==> config.mk <==
export PLATFORM = asap7
export DESIGN_NAME = mem_arbiter_flat
export DESIGN_NICKNAME = d
export VERILOG_FILES = /design/src/rtl/mem_pkg.sv /design/src/rtl/mem_arbiter_if.sv /design/src/rtl/mem_arbiter.sv /design/src/flat_wrapper.sv
export SDC_FILE = /design/constraint.sdc
export NUM_CORES = 1
export LEC_CHECK = 0
export BUFFER_PORTS_ARGS = -buffer_cell BUFx2_ASAP7_75t_R
export CAP_MARGIN = 20
export CORE_ASPECT_RATIO = 0.5
export CORE_MARGIN = 1
export CORE_UTILIZATION = 35
export CORNER = TC
export CTS_CLUSTER_SIZE = 14
export DETAILED_ROUTE_END_ITERATION = 8
export PLACE_DENSITY = 0.83
export REMOVE_ABC_BUFFERS = 1
export SYNTH_ARGS = -nofsm -noshare
export SYNTH_HDL_FRONTEND = slang
export SYNTH_SLANG_ARGS = --single-unit
==> constraint.sdc <==
# times in ps, capacitances in fF
create_clock -name sys_clk -period 535 [get_ports sys_clk]
set_input_delay 26.75 -clock sys_clk [delete_from_list [all_inputs] [get_ports sys_clk]]
set_output_delay 26.75 -clock sys_clk [all_outputs]
set_load 0.5 [all_outputs]
==> src/rtl/mem_pkg.sv <==
// mem_pkg: widths, arbiter state type and burst-size helper shared by the
// DDR2 local-port arbiter, the memory wrapper and its clients.
package mem_pkg;

  // Local word address width
  localparam int ADDR_W    = 24;
  // Local data width (half-rate, 16-bit DDR2)
  localparam int DATA_W    = 64;
  // Burst-length field width
  localparam int SIZE_W    = 3;
  // Largest burst the controller is configured for
  localparam int MAX_BURST = 4;

  typedef enum logic [1:0] {
    IDLE = 2'd0,
    WR   = 2'd1,
    RD   = 2'd2
  } mem_arb_state_t;

  // Map a client size field onto a legal controller burst length.
  // Zero means a single beat; values past MAX_BURST are clamped so the
  // controller never sees a burst it was not generated for.
  function automatic logic [SIZE_W-1:0] norm_size(input logic [SIZE_W-1:0] size);
    logic [SIZE_W-1:0] res;
    res = size;
    if (size == '0) begin
      res = SIZE_W'(1);
    end else if (int'(size) > MAX_BURST) begin
      res = SIZE_W'(MAX_BURST);
    end
    return res;
  endfunction

endpackage

==> src/rtl/mem_arbiter_if.sv <==
// mem_arbiter_if: Avalon-style HPC local port between the arbiter (master)
// and the DDR2 controller (slave).
interface mem_arbiter_if;
  import mem_pkg::*;

  logic [ADDR_W-1:0]   local_address;
  logic [SIZE_W-1:0]   local_size;
  logic                local_burstbegin;
  logic                local_write_req;
  logic                local_read_req;
  logic [DATA_W-1:0]   local_wdata;
  logic [DATA_W/8-1:0] local_be;
  logic                local_ready;
  logic [DATA_W-1:0]   local_rdata;
  logic                local_rdata_valid;

  modport master (
    output local_address,
    output local_size,
    output local_burstbegin,
    output local_write_req,
    output local_read_req,
    output local_wdata,
    output local_be,
    input  local_ready,
    input  local_rdata,
    input  local_rdata_valid
  );

  modport slave (
    input  local_address,
    input  local_size,
    input  local_burstbegin,
    input  local_write_req,
    input  local_read_req,
    input  local_wdata,
    input  local_be,
    output local_ready,
    output local_rdata,
    output local_rdata_valid
  );

endinterface

==> src/rtl/mem_arbiter.sv <==
// mem_arbiter: shares the DDR2 controller local port between the DAQ write
// client and the readout read client, gates traffic on controller init and
// frames each client request as one local burst. Read beats in flight are
// tracked so the controller's return path is never over-subscribed.
// Optional statistics counters are built when MEM_ARB_STATS_EN is defined.
module mem_arbiter
  import mem_pkg::*;
#(
  parameter int MAX_OUTST = 16
) (
  input  logic              sys_clk,
  input  logic              reset,
  input  logic              init_done,
  // write client
  input  logic              wr_req,
  input  logic [ADDR_W-1:0] wr_addr,
  input  logic [SIZE_W-1:0] wr_size,
  input  logic [DATA_W-1:0] wr_data,
  output logic              wr_data_ack,
  // read client
  input  logic              rd_req,
  input  logic [ADDR_W-1:0] rd_addr,
  input  logic [SIZE_W-1:0] rd_size,
  output logic              rd_ack,
  output logic [DATA_W-1:0] rd_data,
  output logic              rd_data_valid,
  output logic              busy,
  // controller local port
  mem_arbiter_if.master     local_bus
`ifdef MEM_ARB_STATS_EN
  ,
  output logic [31:0]       stat_wr_bursts,
  output logic [31:0]       stat_rd_bursts,
  output logic [31:0]       stat_stall
`endif
);

  localparam int OUTST_W = $clog2(MAX_OUTST + 1);

  mem_arb_state_t     state_reg, state_next;
  logic [ADDR_W-1:0]  addr_reg, addr_next;
  logic [SIZE_W-1:0]  size_reg, size_next;
  logic [SIZE_W-1:0]  beat_reg, beat_next;
  logic [OUTST_W-1:0] outst_reg, outst_next;
  logic               last_wr_reg, last_wr_next;

  logic [SIZE_W-1:0]  wr_size_n;
  logic [SIZE_W-1:0]  rd_size_n;
  logic               rd_fits;
  logic               rd_elig;
  logic               grant_wr;
  logic               grant_rd;
  logic [SIZE_W-1:0]  outst_add;
  logic               outst_dec;
  int                 outst_sum;

  assign wr_size_n = norm_size(wr_size);
  assign rd_size_n = norm_size(rd_size);

  // A read may only start if its whole burst fits in the in-flight budget,
  // so the returned beats can always be absorbed by the readout path.
  assign rd_fits  = (int'(outst_reg) + int'(rd_size_n)) <= MAX_OUTST;
  assign rd_elig  = rd_req & rd_fits;

  // Round-robin on a tie: the client not served last wins.
  assign grant_wr = init_done & wr_req  & (~rd_elig | ~last_wr_reg);
  assign grant_rd = init_done & rd_elig & (~wr_req  | last_wr_reg);

  // Read return is a straight pass-through: no added latency.
  assign rd_data       = local_bus.local_rdata;
  assign rd_data_valid = local_bus.local_rdata_valid;
  assign outst_dec     = local_bus.local_rdata_valid;

  assign local_bus.local_be      = '1;
  assign local_bus.local_address = addr_reg;
  assign local_bus.local_size    = size_reg;

  assign busy = (state_reg != IDLE) || (outst_reg != '0);

  // State, latched burst parameters, beat counter and arbitration history
  always_ff @(posedge sys_clk) begin
    if (reset) begin
      state_reg   <= IDLE;
      addr_reg    <= '0;
      size_reg    <= '0;
      beat_reg    <= '0;
      outst_reg   <= '0;
      last_wr_reg <= 1'b0;
    end else begin
      state_reg   <= state_next;
      addr_reg    <= addr_next;
      size_reg    <= size_next;
      beat_reg    <= beat_next;
      outst_reg   <= outst_next;
      last_wr_reg <= last_wr_next;
    end
  end

  // Next state, local-port strobes and client handshakes
  always_comb begin
    state_next   = state_reg;
    addr_next    = addr_reg;
    size_next    = size_reg;
    beat_next    = beat_reg;
    last_wr_next = last_wr_reg;
    outst_add    = '0;

    local_bus.local_write_req  = 1'b0;
    local_bus.local_read_req   = 1'b0;
    local_bus.local_burstbegin = 1'b0;
    local_bus.local_wdata      = '0;
    wr_data_ack                = 1'b0;
    rd_ack                     = 1'b0;

    case (state_reg)
      IDLE: begin
        if (grant_wr) begin
          state_next = WR;
          addr_next  = wr_addr;
          size_next  = wr_size_n;
          beat_next  = '0;
        end else if (grant_rd) begin
          state_next = RD;
          addr_next  = rd_addr;
          size_next  = rd_size_n;
          beat_next  = '0;
        end
      end

      WR: begin
        local_bus.local_write_req  = 1'b1;
        local_bus.local_wdata      = wr_data;
        // Held on the first beat until the controller takes it
        local_bus.local_burstbegin = (beat_reg == '0);
        wr_data_ack                = local_bus.local_ready;
        if (local_bus.local_ready) begin
          if (beat_reg == size_reg - SIZE_W'(1)) begin
            state_next   = IDLE;
            beat_next    = '0;
            last_wr_next = 1'b1;
          end else begin
            beat_next = beat_reg + SIZE_W'(1);
          end
        end
      end

      RD: begin
        local_bus.local_read_req   = 1'b1;
        local_bus.local_burstbegin = 1'b1;
        if (local_bus.local_ready) begin
          rd_ack       = 1'b1;
          outst_add    = size_reg;
          last_wr_next = 1'b0;
          state_next   = IDLE;
        end
      end

      default: begin
        state_next = IDLE;
      end
    endcase
  end

  // Outstanding read beats: net of command accept and returned beat, clamped
  // at both ends so a spurious return beat can never wrap the counter
  always_comb begin
    outst_sum = int'(outst_reg) + int'(outst_add) - (outst_dec ? 1 : 0);
    if (outst_sum < 0) begin
      outst_sum = 0;
    end
    if (outst_sum > MAX_OUTST) begin
      outst_sum = MAX_OUTST;
    end
    outst_next = OUTST_W'(outst_sum);
  end

`ifdef MEM_ARB_STATS_EN
  logic [31:0] stat_wr_reg;
  logic [31:0] stat_rd_reg;
  logic [31:0] stat_stall_reg;
  logic        wr_done;
  logic        stall_cycle;

  assign wr_done     = wr_data_ack && (beat_reg == size_reg - SIZE_W'(1));
  assign stall_cycle = (local_bus.local_write_req | local_bus.local_read_req)
                       & ~local_bus.local_ready;

  // Saturating burst and stall counters
  always_ff @(posedge sys_clk) begin
    if (reset) begin
      stat_wr_reg    <= '0;
      stat_rd_reg    <= '0;
      stat_stall_reg <= '0;
    end else begin
      if (wr_done && (stat_wr_reg != '1)) begin
        stat_wr_reg <= stat_wr_reg + 32'd1;
      end
      if (rd_ack && (stat_rd_reg != '1)) begin
        stat_rd_reg <= stat_rd_reg + 32'd1;
      end
      if (stall_cycle && (stat_stall_reg != '1)) begin
        stat_stall_reg <= stat_stall_reg + 32'd1;
      end
    end
  end

  assign stat_wr_bursts = stat_wr_reg;
  assign stat_rd_bursts = stat_rd_reg;
  assign stat_stall     = stat_stall_reg;
`endif

endmodule
==> src/flat_wrapper.sv <==
// flat-port wrapper written by rule: the top's interface ports become plain ports
module mem_arbiter_flat import mem_pkg::*;
#(
  parameter int MAX_OUTST = 16
)
  (sys_clk, reset, init_done, wr_req, wr_addr, wr_size, wr_data, wr_data_ack, rd_req, rd_addr, rd_size, rd_ack, rd_data, rd_data_valid, busy, local_bus_local_address, local_bus_local_size, local_bus_local_burstbegin, local_bus_local_write_req, local_bus_local_read_req, local_bus_local_wdata, local_bus_local_be, local_bus_local_ready, local_bus_local_rdata, local_bus_local_rdata_valid);
  mem_arbiter_if local_bus_i ();
  input  logic sys_clk;
  input  logic reset;
  input  logic init_done;
  input  logic wr_req;
  input  logic [ADDR_W-1:0] wr_addr;
  input  logic [SIZE_W-1:0] wr_size;
  input  logic [DATA_W-1:0] wr_data;
  output logic wr_data_ack;
  input  logic rd_req;
  input  logic [ADDR_W-1:0] rd_addr;
  input  logic [SIZE_W-1:0] rd_size;
  output logic rd_ack;
  output logic [DATA_W-1:0] rd_data;
  output logic rd_data_valid;
  output logic busy;
  output wire logic [$bits(local_bus_i.local_address)-1:0] local_bus_local_address;
  output wire logic [$bits(local_bus_i.local_size)-1:0] local_bus_local_size;
  output wire logic [$bits(local_bus_i.local_burstbegin)-1:0] local_bus_local_burstbegin;
  output wire logic [$bits(local_bus_i.local_write_req)-1:0] local_bus_local_write_req;
  output wire logic [$bits(local_bus_i.local_read_req)-1:0] local_bus_local_read_req;
  output wire logic [$bits(local_bus_i.local_wdata)-1:0] local_bus_local_wdata;
  output wire logic [$bits(local_bus_i.local_be)-1:0] local_bus_local_be;
  input wire logic [$bits(local_bus_i.local_ready)-1:0] local_bus_local_ready;
  input wire logic [$bits(local_bus_i.local_rdata)-1:0] local_bus_local_rdata;
  input wire logic [$bits(local_bus_i.local_rdata_valid)-1:0] local_bus_local_rdata_valid;
  assign local_bus_local_address = local_bus_i.local_address;
  assign local_bus_local_size = local_bus_i.local_size;
  assign local_bus_local_burstbegin = local_bus_i.local_burstbegin;
  assign local_bus_local_write_req = local_bus_i.local_write_req;
  assign local_bus_local_read_req = local_bus_i.local_read_req;
  assign local_bus_local_wdata = local_bus_i.local_wdata;
  assign local_bus_local_be = local_bus_i.local_be;
  assign local_bus_i.local_ready = local_bus_local_ready;
  assign local_bus_i.local_rdata = local_bus_local_rdata;
  assign local_bus_i.local_rdata_valid = local_bus_local_rdata_valid;
  mem_arbiter #(.MAX_OUTST(MAX_OUTST)) u_core (.sys_clk(sys_clk), .reset(reset), .init_done(init_done), .wr_req(wr_req), .wr_addr(wr_addr), .wr_size(wr_size), .wr_data(wr_data), .wr_data_ack(wr_data_ack), .rd_req(rd_req), .rd_addr(rd_addr), .rd_size(rd_size), .rd_ack(rd_ack), .rd_data(rd_data), .rd_data_valid(rd_data_valid), .busy(busy), .local_bus(local_bus_i));
endmodule
## After elaboration in Yosys (flattened, before gate mapping)

Index checks and enable logic that the tools add are counted.

- Input port bits: 189
- Logic and storage cells: 84
- Register bits: 38
- Output and inout bits: 170

- Bitwise gates (word level): 10
- $add $sub $neg: 5
- Reductions and logical operators: 15
- Mux-type cells: 35
- Magnitude comparators: 5
- Equal/unequal tests: 7

Operators with widths:

| kind | count |
|---|---|
| $mux 64 | 1 |
| $mux 24 | 2 |
| $mux 3 | 12 |
| $gt 32x6->1 const B | 1 |
| $le 32x6->1 const B | 1 |
| $lt 32x1->1 const B | 1 |
| $mux 32 | 1 |
| $sub 32x32->32 | 1 |
| $add 5x3->6 | 2 |
| $mux 2 | 5 |
| $logic_not 3->1 | 3 |
| $mux 1 | 9 |
| $reduce_and 4->1 | 2 |
| $reduce_bool 2->1 | 4 |
| $gt 3x3->1 const B | 2 |
| $pmux 2 s3 | 1 |
| $pmux 3 s2 | 1 |
| $and 1x1->1 | 5 |
| $mux 5 | 1 |
| $reduce_bool 5->1 | 1 |
| $ne 2x2->1 const B | 2 |
| $pmux 1 s2 | 2 |
| $add 3x1->3 const B | 1 |
| $eq 3x3->1 | 1 |
| 12 further kinds | 15 |

## Longest topological paths before layout

Gate-level depths: netlist (run 1).

- Depth in word-level cells: 11
- Depth in mapped cells: 12
- Depth with buffers taken out: 10

## Worst setup path before layout (run 1)

OpenSTA, ideal clock, no wires.

- Kind: register to register
- Start: register u_core.size_reg[0], in the netlist u_core.local_bus.local_size[0]
- End: register u_core.outst_reg[2]
- Data required time: 528.2 ps
- Path buffers: 2
- Slack: 120.5 ps
- Cell stages (with the launch flop): 13
- Data arrival time: 407.7 ps
- Clock period less this slack: 414.5 ps
- Setup time: 6.8 ps
- Path through: DFFHQNx1 BUFx6f OR2x2 OR3x1 BUFx6f FAx1 XNOR2x2 NAND3x1 AOI221x1 OA211x2 OR3x1 AND2x4 OA211x2

- Word-level cells in the longest chain between the ends: 8

Ends and longest elaborated chain:

| what | line | RTL |
|---|---|---|
| start, declared | mem_arbiter.sv:42 | `logic [SIZE_W-1:0] size_reg, size_next;` |
| start signal, assigned | mem_arbiter.sv:92 | `size_reg <= size_next;` |
| $mux 3 * | mem_arbiter.sv:150 | `if (local_bus.local_ready) begin` |
| $mux 3 * | mem_arbiter.sv:115 | `case (state_reg)` |
| $add 5x3->6 * | mem_arbiter.sv:167 | `outst_sum = int'(outst_reg) + int'(outst_add) - (outst_dec ? 1 : 0);` |
| $sub 32x32->32 * | mem_arbiter.sv:167 |  |
| $lt 32x1->1 | mem_arbiter.sv:168 | `if (outst_sum < 0) begin` |
| $mux 32 * | mem_arbiter.sv:168 |  |
| $gt 32x6->1 | mem_arbiter.sv:171 | `if (outst_sum > MAX_OUTST) begin` |
| $reduce_or 2->1 (no line) | n/a |  |
| end signal, assigned | mem_arbiter.sv:94 | `outst_reg <= outst_next;` |
| end, declared | mem_arbiter.sv:44 | `logic [OUTST_W-1:0] outst_reg, outst_next;` |

Mark *: on every way between the ends. The rest lies on a longest branch, timed or not.
A chain may end at the register's enable or synchronous reset.

## Worst setup path in the final report (run 1)

Ends and elaborated chain as after synthesis.

==> flow_summary.ini, run 1 <==
[status]
outcome = completed

[pwr]
swShare_pct = 31.33
power_uw = 257.4
powerDensity_nw_per_um2 = 4256
power.switching_uw = 80.64
vdd_drop_max_v = 0.001255
p_int_uw = 176.7
seq_power_share_pct = 39.9
p_leak_uw = 0.05547
pwr-share-comb_pct = 40.2
pwr-share-clk_pct = 19.8

[placement]
place_area_um2 = 59.63
dp.final_hpwl_mm = 1.550
io_buffer_count = 222
gp_congestion = 0.5805
dp.cells = 659

[sta]
rsz0062_at_grt = no
hold_violations = 0
whs_ps = 5.298
finClkSkew_ps = 3.431
fin_crit_ps = 466.4
slew_headroom_pct = 33.49
finalCritPeriodShare_pct = 87.19
setup-violations-final = 0
timing.fmax_mhz = 2144
drv_slew = 0
tightest_slew_ps = 212.8

[setup_path]
start_kind = flop
critPathArrivalTime_ps = 521
r2r_end = u_core.outst_reg[2]$_SDFF_PP0_
worstSetupPathType = flop to flop
r2r_cells = 10
critical_path.max_fanout = 8
crit_path_start = u_core.local_bus.local_size[0]$_SDFFE_PP0P_
rrSetupSlack_ps = 69
reg2reg_from = u_core.local_bus.local_size[0]$_SDFFE_PP0P_
endpoint = u_core.outst_reg[2]$_SDFF_PP0_
required_ps = 590
endpoint_kind = flop

[floorplan]
die_w_um = 18.80
start_util_pct = 36.42
dieArea_um2 = 195.5
design.core.area_um2 = 135.6
ioPinCount = 359
rows = 30
fp.dieH_um = 10.40

[route]
via_per_inst = 7.061
drtPass1Iterations = 4
final_antenna_net_count = 0
num_vias = 4717
wl_per_cell_um = 2.763
drc = 0
first_iter_violations = 110
drt-total-wl_mm = 1.846

[global_routing]
grt_start_max_net_pins = 72
grt_pass1_wl_mm = 2.543
grt_pass1_vias = 4504
grtUsageTotal_pct = 10.82
grt-ovfl-total = 0

[logic_synthesis]
ys_seq_elements = 38
yosys-top-cells-area = DFFHQNx1 (22%), BUFx2 (14%), AND3x1 (13%)
netlist_instances = 475
synth_top_flop_cell = DFFHQNx1
yosysSeqAreaShare_pct = 22.44
synth_top_cell_area_share_pct = 22.44
ys_warn_count = 1
yosysTopAreaCell = DFFHQNx1
synth-async-reset-ratio_pct = 0
synthesis.area_um2 = 49.38
syn_avg_cell_area_um2 = 0.1040
synth_cell_types = 37

[final_layout]
largest_reg_flops = 24
final.fill_count = 701
stdcell_area_um2 = 60.48
n_antenna_cell = 0
syn2layout_area_growth_pct = 22.47
final_common_cell = BUFx2
most-common-layout-cells = BUFx2 (224), AND3x1 (72), INVx1 (46)
stdcell_count = 668
nNetsFinal = 797
finish.utilization_pct = 44.60
drive_gt1_share_pct = 54.93

[clocking]
cts_buffer_depth = 2
cts_buffers = 5
cts.sinks = 38
clock_latency_ps = 56
htree_levels = 2
cts_tree = built
cts-root-buf = BUFx4
clkSlewWorstSetupHoldPaths_ps = 24

[worst_hold_path]
hold_class = input port to flop

[flow_run]
max_cap_viol_count = 0
## timing repair
action	CTS	global route
setup buffers	0	0
gates resized for setup	0	0
hold buffers	1	0
hold endpoints to repair	1	0
## power groups by stage
| stage | Combinational, uW | Sequential, uW | Clock [uW] |
|---|---|---|---|
| global route | 109 | 103 | 54.8 |
| global placement | 103 | 106 | 0 |
| finish | 104 | 103 | 51.0 |
| CTS | 104 | 103 | 52.4 |
| floorplan | 64.5 | 106 | 0 |
| detailed placement | 104 | 106 | 0 |
## critical path, stage by stage (launching register included)
cell and delay, ps:
DFFHQNx1 77, OR2x2 36, OR3x1 47, FAx1 65
INVx1 30, NAND2x1 25, AOI221x1 36, OA211x2 56
OR3x1 34, AND2x4 24, OA211x2 32
## how the worst min path moves through the flow
stage	start	to	slack [ps]	cells after the start
6_report	reset	u_core.outst_reg[4]$_SDFF_PP0_	5	3
3_5_place_dp	reset	u_core.outst_reg[4]$_SDFF_PP0_	52	2
4_1_cts	reset	u_core.outst_reg[4]$_SDFF_PP0_	4	3
3_3_place_gp	reset	u_core.outst_reg[4]$_SDFF_PP0_	51	2
2_1_floorplan	reset	u_core.outst_reg[4]$_SDFF_PP0_	24	1
5_1_grt	reset	u_core.outst_reg[4]$_SDFF_PP0_	4	3
## cells by family after synthesis
family	synth area share (%)
xor gates and xnor gates	1.949
other	0.08857
AOI/OAI and AO/OA	22.53
buffers and inverters	21.29
DFF	22.44
adders and majority gates	0.4133
and+or+nand+nor	31.30
## metrics by stage
stage	setup slack (ps)	setup TNS, ps
finish	68.55	0
global route	55.75	0
CTS	74.45	0
detailed placement	80.37	0
global placement	96.20	0
floorplan	-26.54	-64.36
## synth_stat cells, drive strengths merged, types with 5 or more instances
master,n
AO21,12
XNOR2,5
AOI21,6
OA211,35
OAI21,7
NAND2,36
NOR2,6
OR3,35
OR2,6
AND3,72
INV,47
DFFHQN,38
BUF,110
AND2,9
AND4,5
OA21,33
## layer usage
layer  GRT usage, %  routed length, um  up-vias  share of wire (%)
M1                -                  -     1790                  -
M2            16.91                496     2194                 27
M3            15.43                588      419                 32
M4            11.06                404      212                 22
M5            6.155                211       94                 11
M6            9.208                145        8                7.9
M7                0                  1        -              0.054
## layout make-up
cell class                      instances  area [um2]  area share [%]
Tap cell                               60       1.750           2.893
Sequential cell                        38       11.10           18.35
Tie cell                                8      0.3499          0.5786
Clock buffer                            7      0.6998           1.157
Clock inverter                          1     0.07290          0.1205
Multi-Input combinational cell        279       27.75           45.88
Inverter                               47       2.070           3.423
Timing Repair Buffer                  228       16.69           27.60
Power figures use the tool's default switching activity.
==> run 2, diff against run 1 <==
--- a/config.mk
+++ b/config.mk
@@ -9,11 +9,11 @@
 export CAP_MARGIN = 20
 export CORE_ASPECT_RATIO = 0.5
 export CORE_MARGIN = 1
-export CORE_UTILIZATION = 35
+export CORE_UTILIZATION = 40
 export CORNER = TC
 export CTS_CLUSTER_SIZE = 14
 export DETAILED_ROUTE_END_ITERATION = 8
-export PLACE_DENSITY = 0.83
+export PLACE_DENSITY = 0.91
 export REMOVE_ABC_BUFFERS = 1
 export SYNTH_ARGS = -nofsm -noshare
 export SYNTH_HDL_FRONTEND = slang
==> flow_summary.ini, run 2 (same netlist as run 1, synthesis figures left out) <==
[status]
outcome = completed

[pwr]
p_leak_uw = 0.05622
power_uw = 281.7
powerDensity_nw_per_um2 = 4639
vdd_drop_max_v = 0.001509

[final_layout]
stdcell_count = 662
most-common-layout-cells = BUFx2 (223), AND3x1 (72), INVx1 (46)
syn2layout_area_growth_pct = 23.00
finish.utilization_pct = 51.31
drive_gt1_share_pct = 54.79
n_antenna_cell = 0
largest_reg_flops = 24
multi_input_area_um2 = 27.75
final_common_cell = BUFx2
nNetsFinal = 795
final.fill_count = 604
seq_area_um2 = 11.10

[setup_path]
crit_chain = OR2x2, OR3x1, FAx1, INVx1, NAND2x1, AOI221x1, OA211x2, OR3x1, AND2x4, OA211x2
rrSetupSlack_ps = 77
worst_path_max_delay_cell = DFFHQNx1
reg2reg_from = u_core.local_bus.local_size[0]$_SDFFE_PP0P_
critPathArrivalTime_ps = 511
endpoint = u_core.outst_reg[2]$_SDFF_PP0_
required_ps = 587
critical_path.max_fanout = 8
start_kind = flop
r2r_cells = 10
endpoint_kind = flop
slowest_delay_ps = 78
crit_path_start = u_core.local_bus.local_size[0]$_SDFFE_PP0P_
r2r_end = u_core.outst_reg[2]$_SDFF_PP0_
worstSetupPathType = flop to flop

[flow_run]
max_cap_viol_count = 0

[sta]
tightest_slew_ps = 219.5
drv_slew = 0
rsz0062_at_grt = no
fin_crit_ps = 458.2
slew_headroom_pct = 31.41
timing.fmax_mhz = 2182
finClkSkew_ps = 3.357
finalCritPeriodShare_pct = 85.65
hold_violations = 0
setup-violations-final = 0

[clocking]
cts-root-buf = BUFx4
htree_levels = 2
cts_resized = 0
cts_buffer_depth = 2
clkSlewWorstSetupHoldPaths_ps = 25
cts.sinks = 38
cts_buffers = 5
cts_hold_buf = 1
cts_tree = built
clock_latency_ps = 56
postCtsSetupRepairBufs = 0

[floorplan]
start_util_pct = 41.71
dieArea_um2 = 174.6
fp.dieH_um = 9.857
ioPinCount = 359
design.core.area_um2 = 118.4
rows = 28
die_w_um = 17.71

[route]
drtPass1Iterations = 4
drt-total-wl_mm = 1.800
drc = 0
final_antenna_net_count = 0
wl_per_cell_um = 2.719
first_iter_violations = 135
num_vias = 4765
via_per_inst = 7.198

[placement]
gp_congestion = 0.5671
io_buffer_count = 222
dp.cells = 653
dp.final_hpwl_mm = 1.483

[global_routing]
grt-ovfl-total = 0
grt_pass1_wl_mm = 2.572
grt_start_max_net_pins = 71
grt_pass1_vias = 4551
grtUsageTotal_pct = 11.87

[worst_hold_path]
hold_class = input port to flop
## run 2: cell types whose count changed in the layout (fill, tap and decap cells not counted)
cell | before | now
BUFx24 | 0 | 1
BUFx6f | 0 | 1
BUFx3 | 5 | 2
INVx3 | 1 | 0
BUFx10 | 0 | 1
BUFx2 | 224 | 223
## run 2: layout make-up
type                            instances  share of cell area, %
Sequential cell                        38                  18.27
Multi-Input combinational cell        279                  45.68
Tap cell                               56                  2.688
Tie cell                                8                 0.5761
Clock buffer                            8                  2.088
Timing Repair Buffer                  226                  27.29
Inverter                               47                  3.409
## run 2: critical path: cells and delay by family (launching register included)
family / cells / cell delay, ps
AOI/OAI and AO/OA: 3 / 123
and+or+nand+nor: 5 / 166
adders and majority gates: 1 / 59
DFF: 1 / 78
buffers and inverters: 1 / 28
## run 2: worst min path at each step
stage	from	slack, ps	to	cells past startpoint
after CTS	reset	0.4	u_core.outst_reg[4]$_SDFF_PP0_	3
after global placement	reset	49	u_core.outst_reg[4]$_SDFF_PP0_	2
after floorplan	reset	24	u_core.outst_reg[4]$_SDFF_PP0_	1
after detailed placement	reset	50	u_core.outst_reg[4]$_SDFF_PP0_	2
final	reset	4	u_core.outst_reg[4]$_SDFF_PP0_	3
after global routing	reset	2	u_core.outst_reg[4]$_SDFF_PP0_	3
## run 2: per-stage QoR
stage | cell area (um2) | hold WS, ps | worst slack [ps] | TNS (ps)
6_report | 60.74 | 3.721 | 76.78 | 0
5_1_grt | 60.74 | 1.833 | 64.65 | 0
4_1_cts | 60.74 | 0.3781 | 83.20 | 0
3_5_place_dp | 59.40 | 49.66 | 88.32 | 0
3_3_place_gp | 59.40 | 48.96 | 97.82 | 0
2_1_floorplan | 41.23 | 24.16 | -26.54 | -64.36
## run 2: layer usage
layer  routed length, um  global-route usage, %  vias up
M1                     -                      -     1786
M3                   565                  16.31      414
M4                   364                  11.33      216
M6                   129                  8.728       12
M7                     1                      0        -
M5                   195                  6.426       98
M2                   544                  20.79     2239
## run 2: report_power, final
group | switching [uW] | internal, uW | leakage (uW) | total [uW]
logic | 43.5 | 59.4 | 0.0459 | 103
registers | 8.64 | 94.3 | 0.00859 | 103
clock network | 29.2 | 46.6 | 0.00176 | 75.8
==> run 3, diff against run 2 <==
--- a/config.mk
+++ b/config.mk
@@ -9,11 +9,12 @@
 export CAP_MARGIN = 20
 export CORE_ASPECT_RATIO = 0.5
 export CORE_MARGIN = 1
-export CORE_UTILIZATION = 40
+export CORE_UTILIZATION = 41
 export CORNER = TC
+export CTS_BUF_LIST = BUFx4_ASAP7_75t_R BUFx8_ASAP7_75t_R
 export CTS_CLUSTER_SIZE = 14
 export DETAILED_ROUTE_END_ITERATION = 8
-export PLACE_DENSITY = 0.91
+export PLACE_DENSITY = 0.93
 export REMOVE_ABC_BUFFERS = 1
 export SYNTH_ARGS = -nofsm -noshare
 export SYNTH_HDL_FRONTEND = slang
==> flow_summary.ini, run 3 (same netlist as run 1, synthesis figures left out) <==
[floorplan]
die_w_um = 17.52
ioPinCount = 359
dieArea_um2 = 171.0
fp.dieH_um = 9.760
design.core.area_um2 = 116.8
start_util_pct = 42.29
rows = 28

[clocking]
cts_buffer_depth = 2
cts.sinks = 38
cts-root-buf = BUFx4
cts_tree = built
cts_hold_buf = 1
htree_levels = 2
clkSlewWorstSetupHoldPaths_ps = 24
cts_resized = 0
cts_buffers = 5
postCtsSetupRepairBufs = 0
clock_latency_ps = 56

[route]
first_iter_violations = 127
m4_length_um = 397
drt-total-wl_mm = 1.793
drtPass1Iterations = 4
m2Wirelength_um = 501
final_antenna_net_count = 0
dr_wl_m3_um = 586
wl_per_cell_um = 2.700
via_per_inst = 7.199
num_vias = 4780
drc = 0

[setup_path]
critical_path.max_fanout = 8
crit_chain = OR2x2, OR3x1, FAx1, INVx1, NAND2x1, AOI221x1, OA211x2, OR3x1, AND2x4, OA211x2
worstSetupPathType = flop to flop
required_ps = 587
critPathArrivalTime_ps = 513
worst_path_max_delay_cell = DFFHQNx1
endpoint_kind = flop
start_kind = flop
slowest_delay_ps = 79

[pwr]
pwr-share-clk_pct = 20.8
pwr-share-comb_pct = 39.8
vdd_drop_max_v = 0.001369
p_leak_uw = 0.05565
powerDensity_nw_per_um2 = 4318
p_int_uw = 178.8
power_uw = 260.9
power.switching_uw = 82.00
swShare_pct = 31.43
seq_power_share_pct = 39.4

[final_layout]
stdcell_area_um2 = 60.42
syn2layout_area_growth_pct = 22.35
final_common_cell = BUFx2
nNetsFinal = 797
multi_input_area_um2 = 27.75
largest_reg_flops = 24
final.fill_count = 622
finish.utilization_pct = 51.75
stdcell_count = 664
seq_area_um2 = 11.10
n_antenna_cell = 0
most-common-layout-cells = BUFx2 (223), AND3x1 (72), INVx1 (46)
drive_gt1_share_pct = 54.93

[sta]
finClkSkew_ps = 3.165
timing.fmax_mhz = 2172
rsz0062_at_grt = no
drv_slew = 0
whs_ps = 4.252
fin_crit_ps = 460.4
setup-violations-final = 0
tightest_slew_ps = 211.6
slew_headroom_pct = 33.87
finalCritPeriodShare_pct = 86.05
hold_violations = 0

[flow_run]
max_cap_viol_count = 0

[status]
outcome = completed

[placement]
gp_congestion = 0.5238
io_buffer_count = 222
dp.cells = 655
dp.final_hpwl_mm = 1.472
place_area_um2 = 59.52

[global_routing]
grt-ovfl-total = 0
grt_pass1_wl_mm = 2.520
grt_pass1_vias = 4535
grtUsageTotal_pct = 11.89
grt_start_max_net_pins = 66

[worst_hold_path]
hold_class = input port to flop
-- run 3: changes by cell type in the layout (fill, tap and decap cells not counted), sizes merged --
cell / delta
INV: +2
-- run 3: per-stage QoR --
step           TNS (ps)  setup slack, ps
2_1_floorplan    -64.36           -26.54
5_1_grt               0            63.61
4_1_cts               0            78.34
6_report              0            74.61
3_3_place_gp          0            97.83
3_5_place_dp          0            85.83
-- run 3: path summary, 6_finish.rpt --
kind	from	to	slack [ps]	cells past startpoint
setup reg to reg	u_core.local_bus.local_size[0]$_SDFFE_PP0P_	u_core.outst_reg[2]$_SDFF_PP0_	75	10
hold reg to reg	u_core.last_wr_reg$_SDFFE_PP0P_	u_core.last_wr_reg$_SDFFE_PP0P_	82	2
hold / removal	reset	u_core.outst_reg[4]$_SDFF_PP0_	4	3
setup / recovery	u_core.local_bus.local_size[0]$_SDFFE_PP0P_	u_core.outst_reg[2]$_SDFF_PP0_	75	10
-- run 3: power by group through the flow --
| stage | logic, uW | registers, uW | clock network (uW) |
|---|---|---|---|
| after floorplan | 64.5 | 106 | 0 |
| after global placement | 102 | 106 | 0 |
| after global routing | 108 | 103 | 56.9 |
| after CTS | 104 | 103 | 54.7 |
| final | 104 | 103 | 54.2 |
| after detailed placement | 103 | 106 | 0 |
-- run 3: per-layer routing --
metal	vias up	part of all wire (%)	global-route usage, %
M6	14	6.4	8.862
M3	423	33	17.19
M2	2246	28	19.88
M4	217	22	11.84
M5	90	11	6.043
M7	-	0.11	0
M1	1790	-	-
-- run 3: critical path: cells and delay by family, from the launching register on --
| family | cells | cell delay (ps) |
|---|---|---|
| buffers and inverters | 1 | 27 |
| AO/OA/AOI/OAI | 3 | 123 |
| adder cells (fa/ha/maj) | 1 | 60 |
| AND/OR/NAND/NOR | 5 | 165 |
| flip-flops | 1 | 79 |
-- run 3: final cells by class --
type                    instances  area share, %
clock buffers                   6          1.134
clock inverters                 2         0.2413
inverters                      47          3.427
multi-input cells             279          45.92
flip-flops and latches         38          18.36
well taps                      56          2.703
tie cells                       8         0.5792
repair buffers                228          27.63
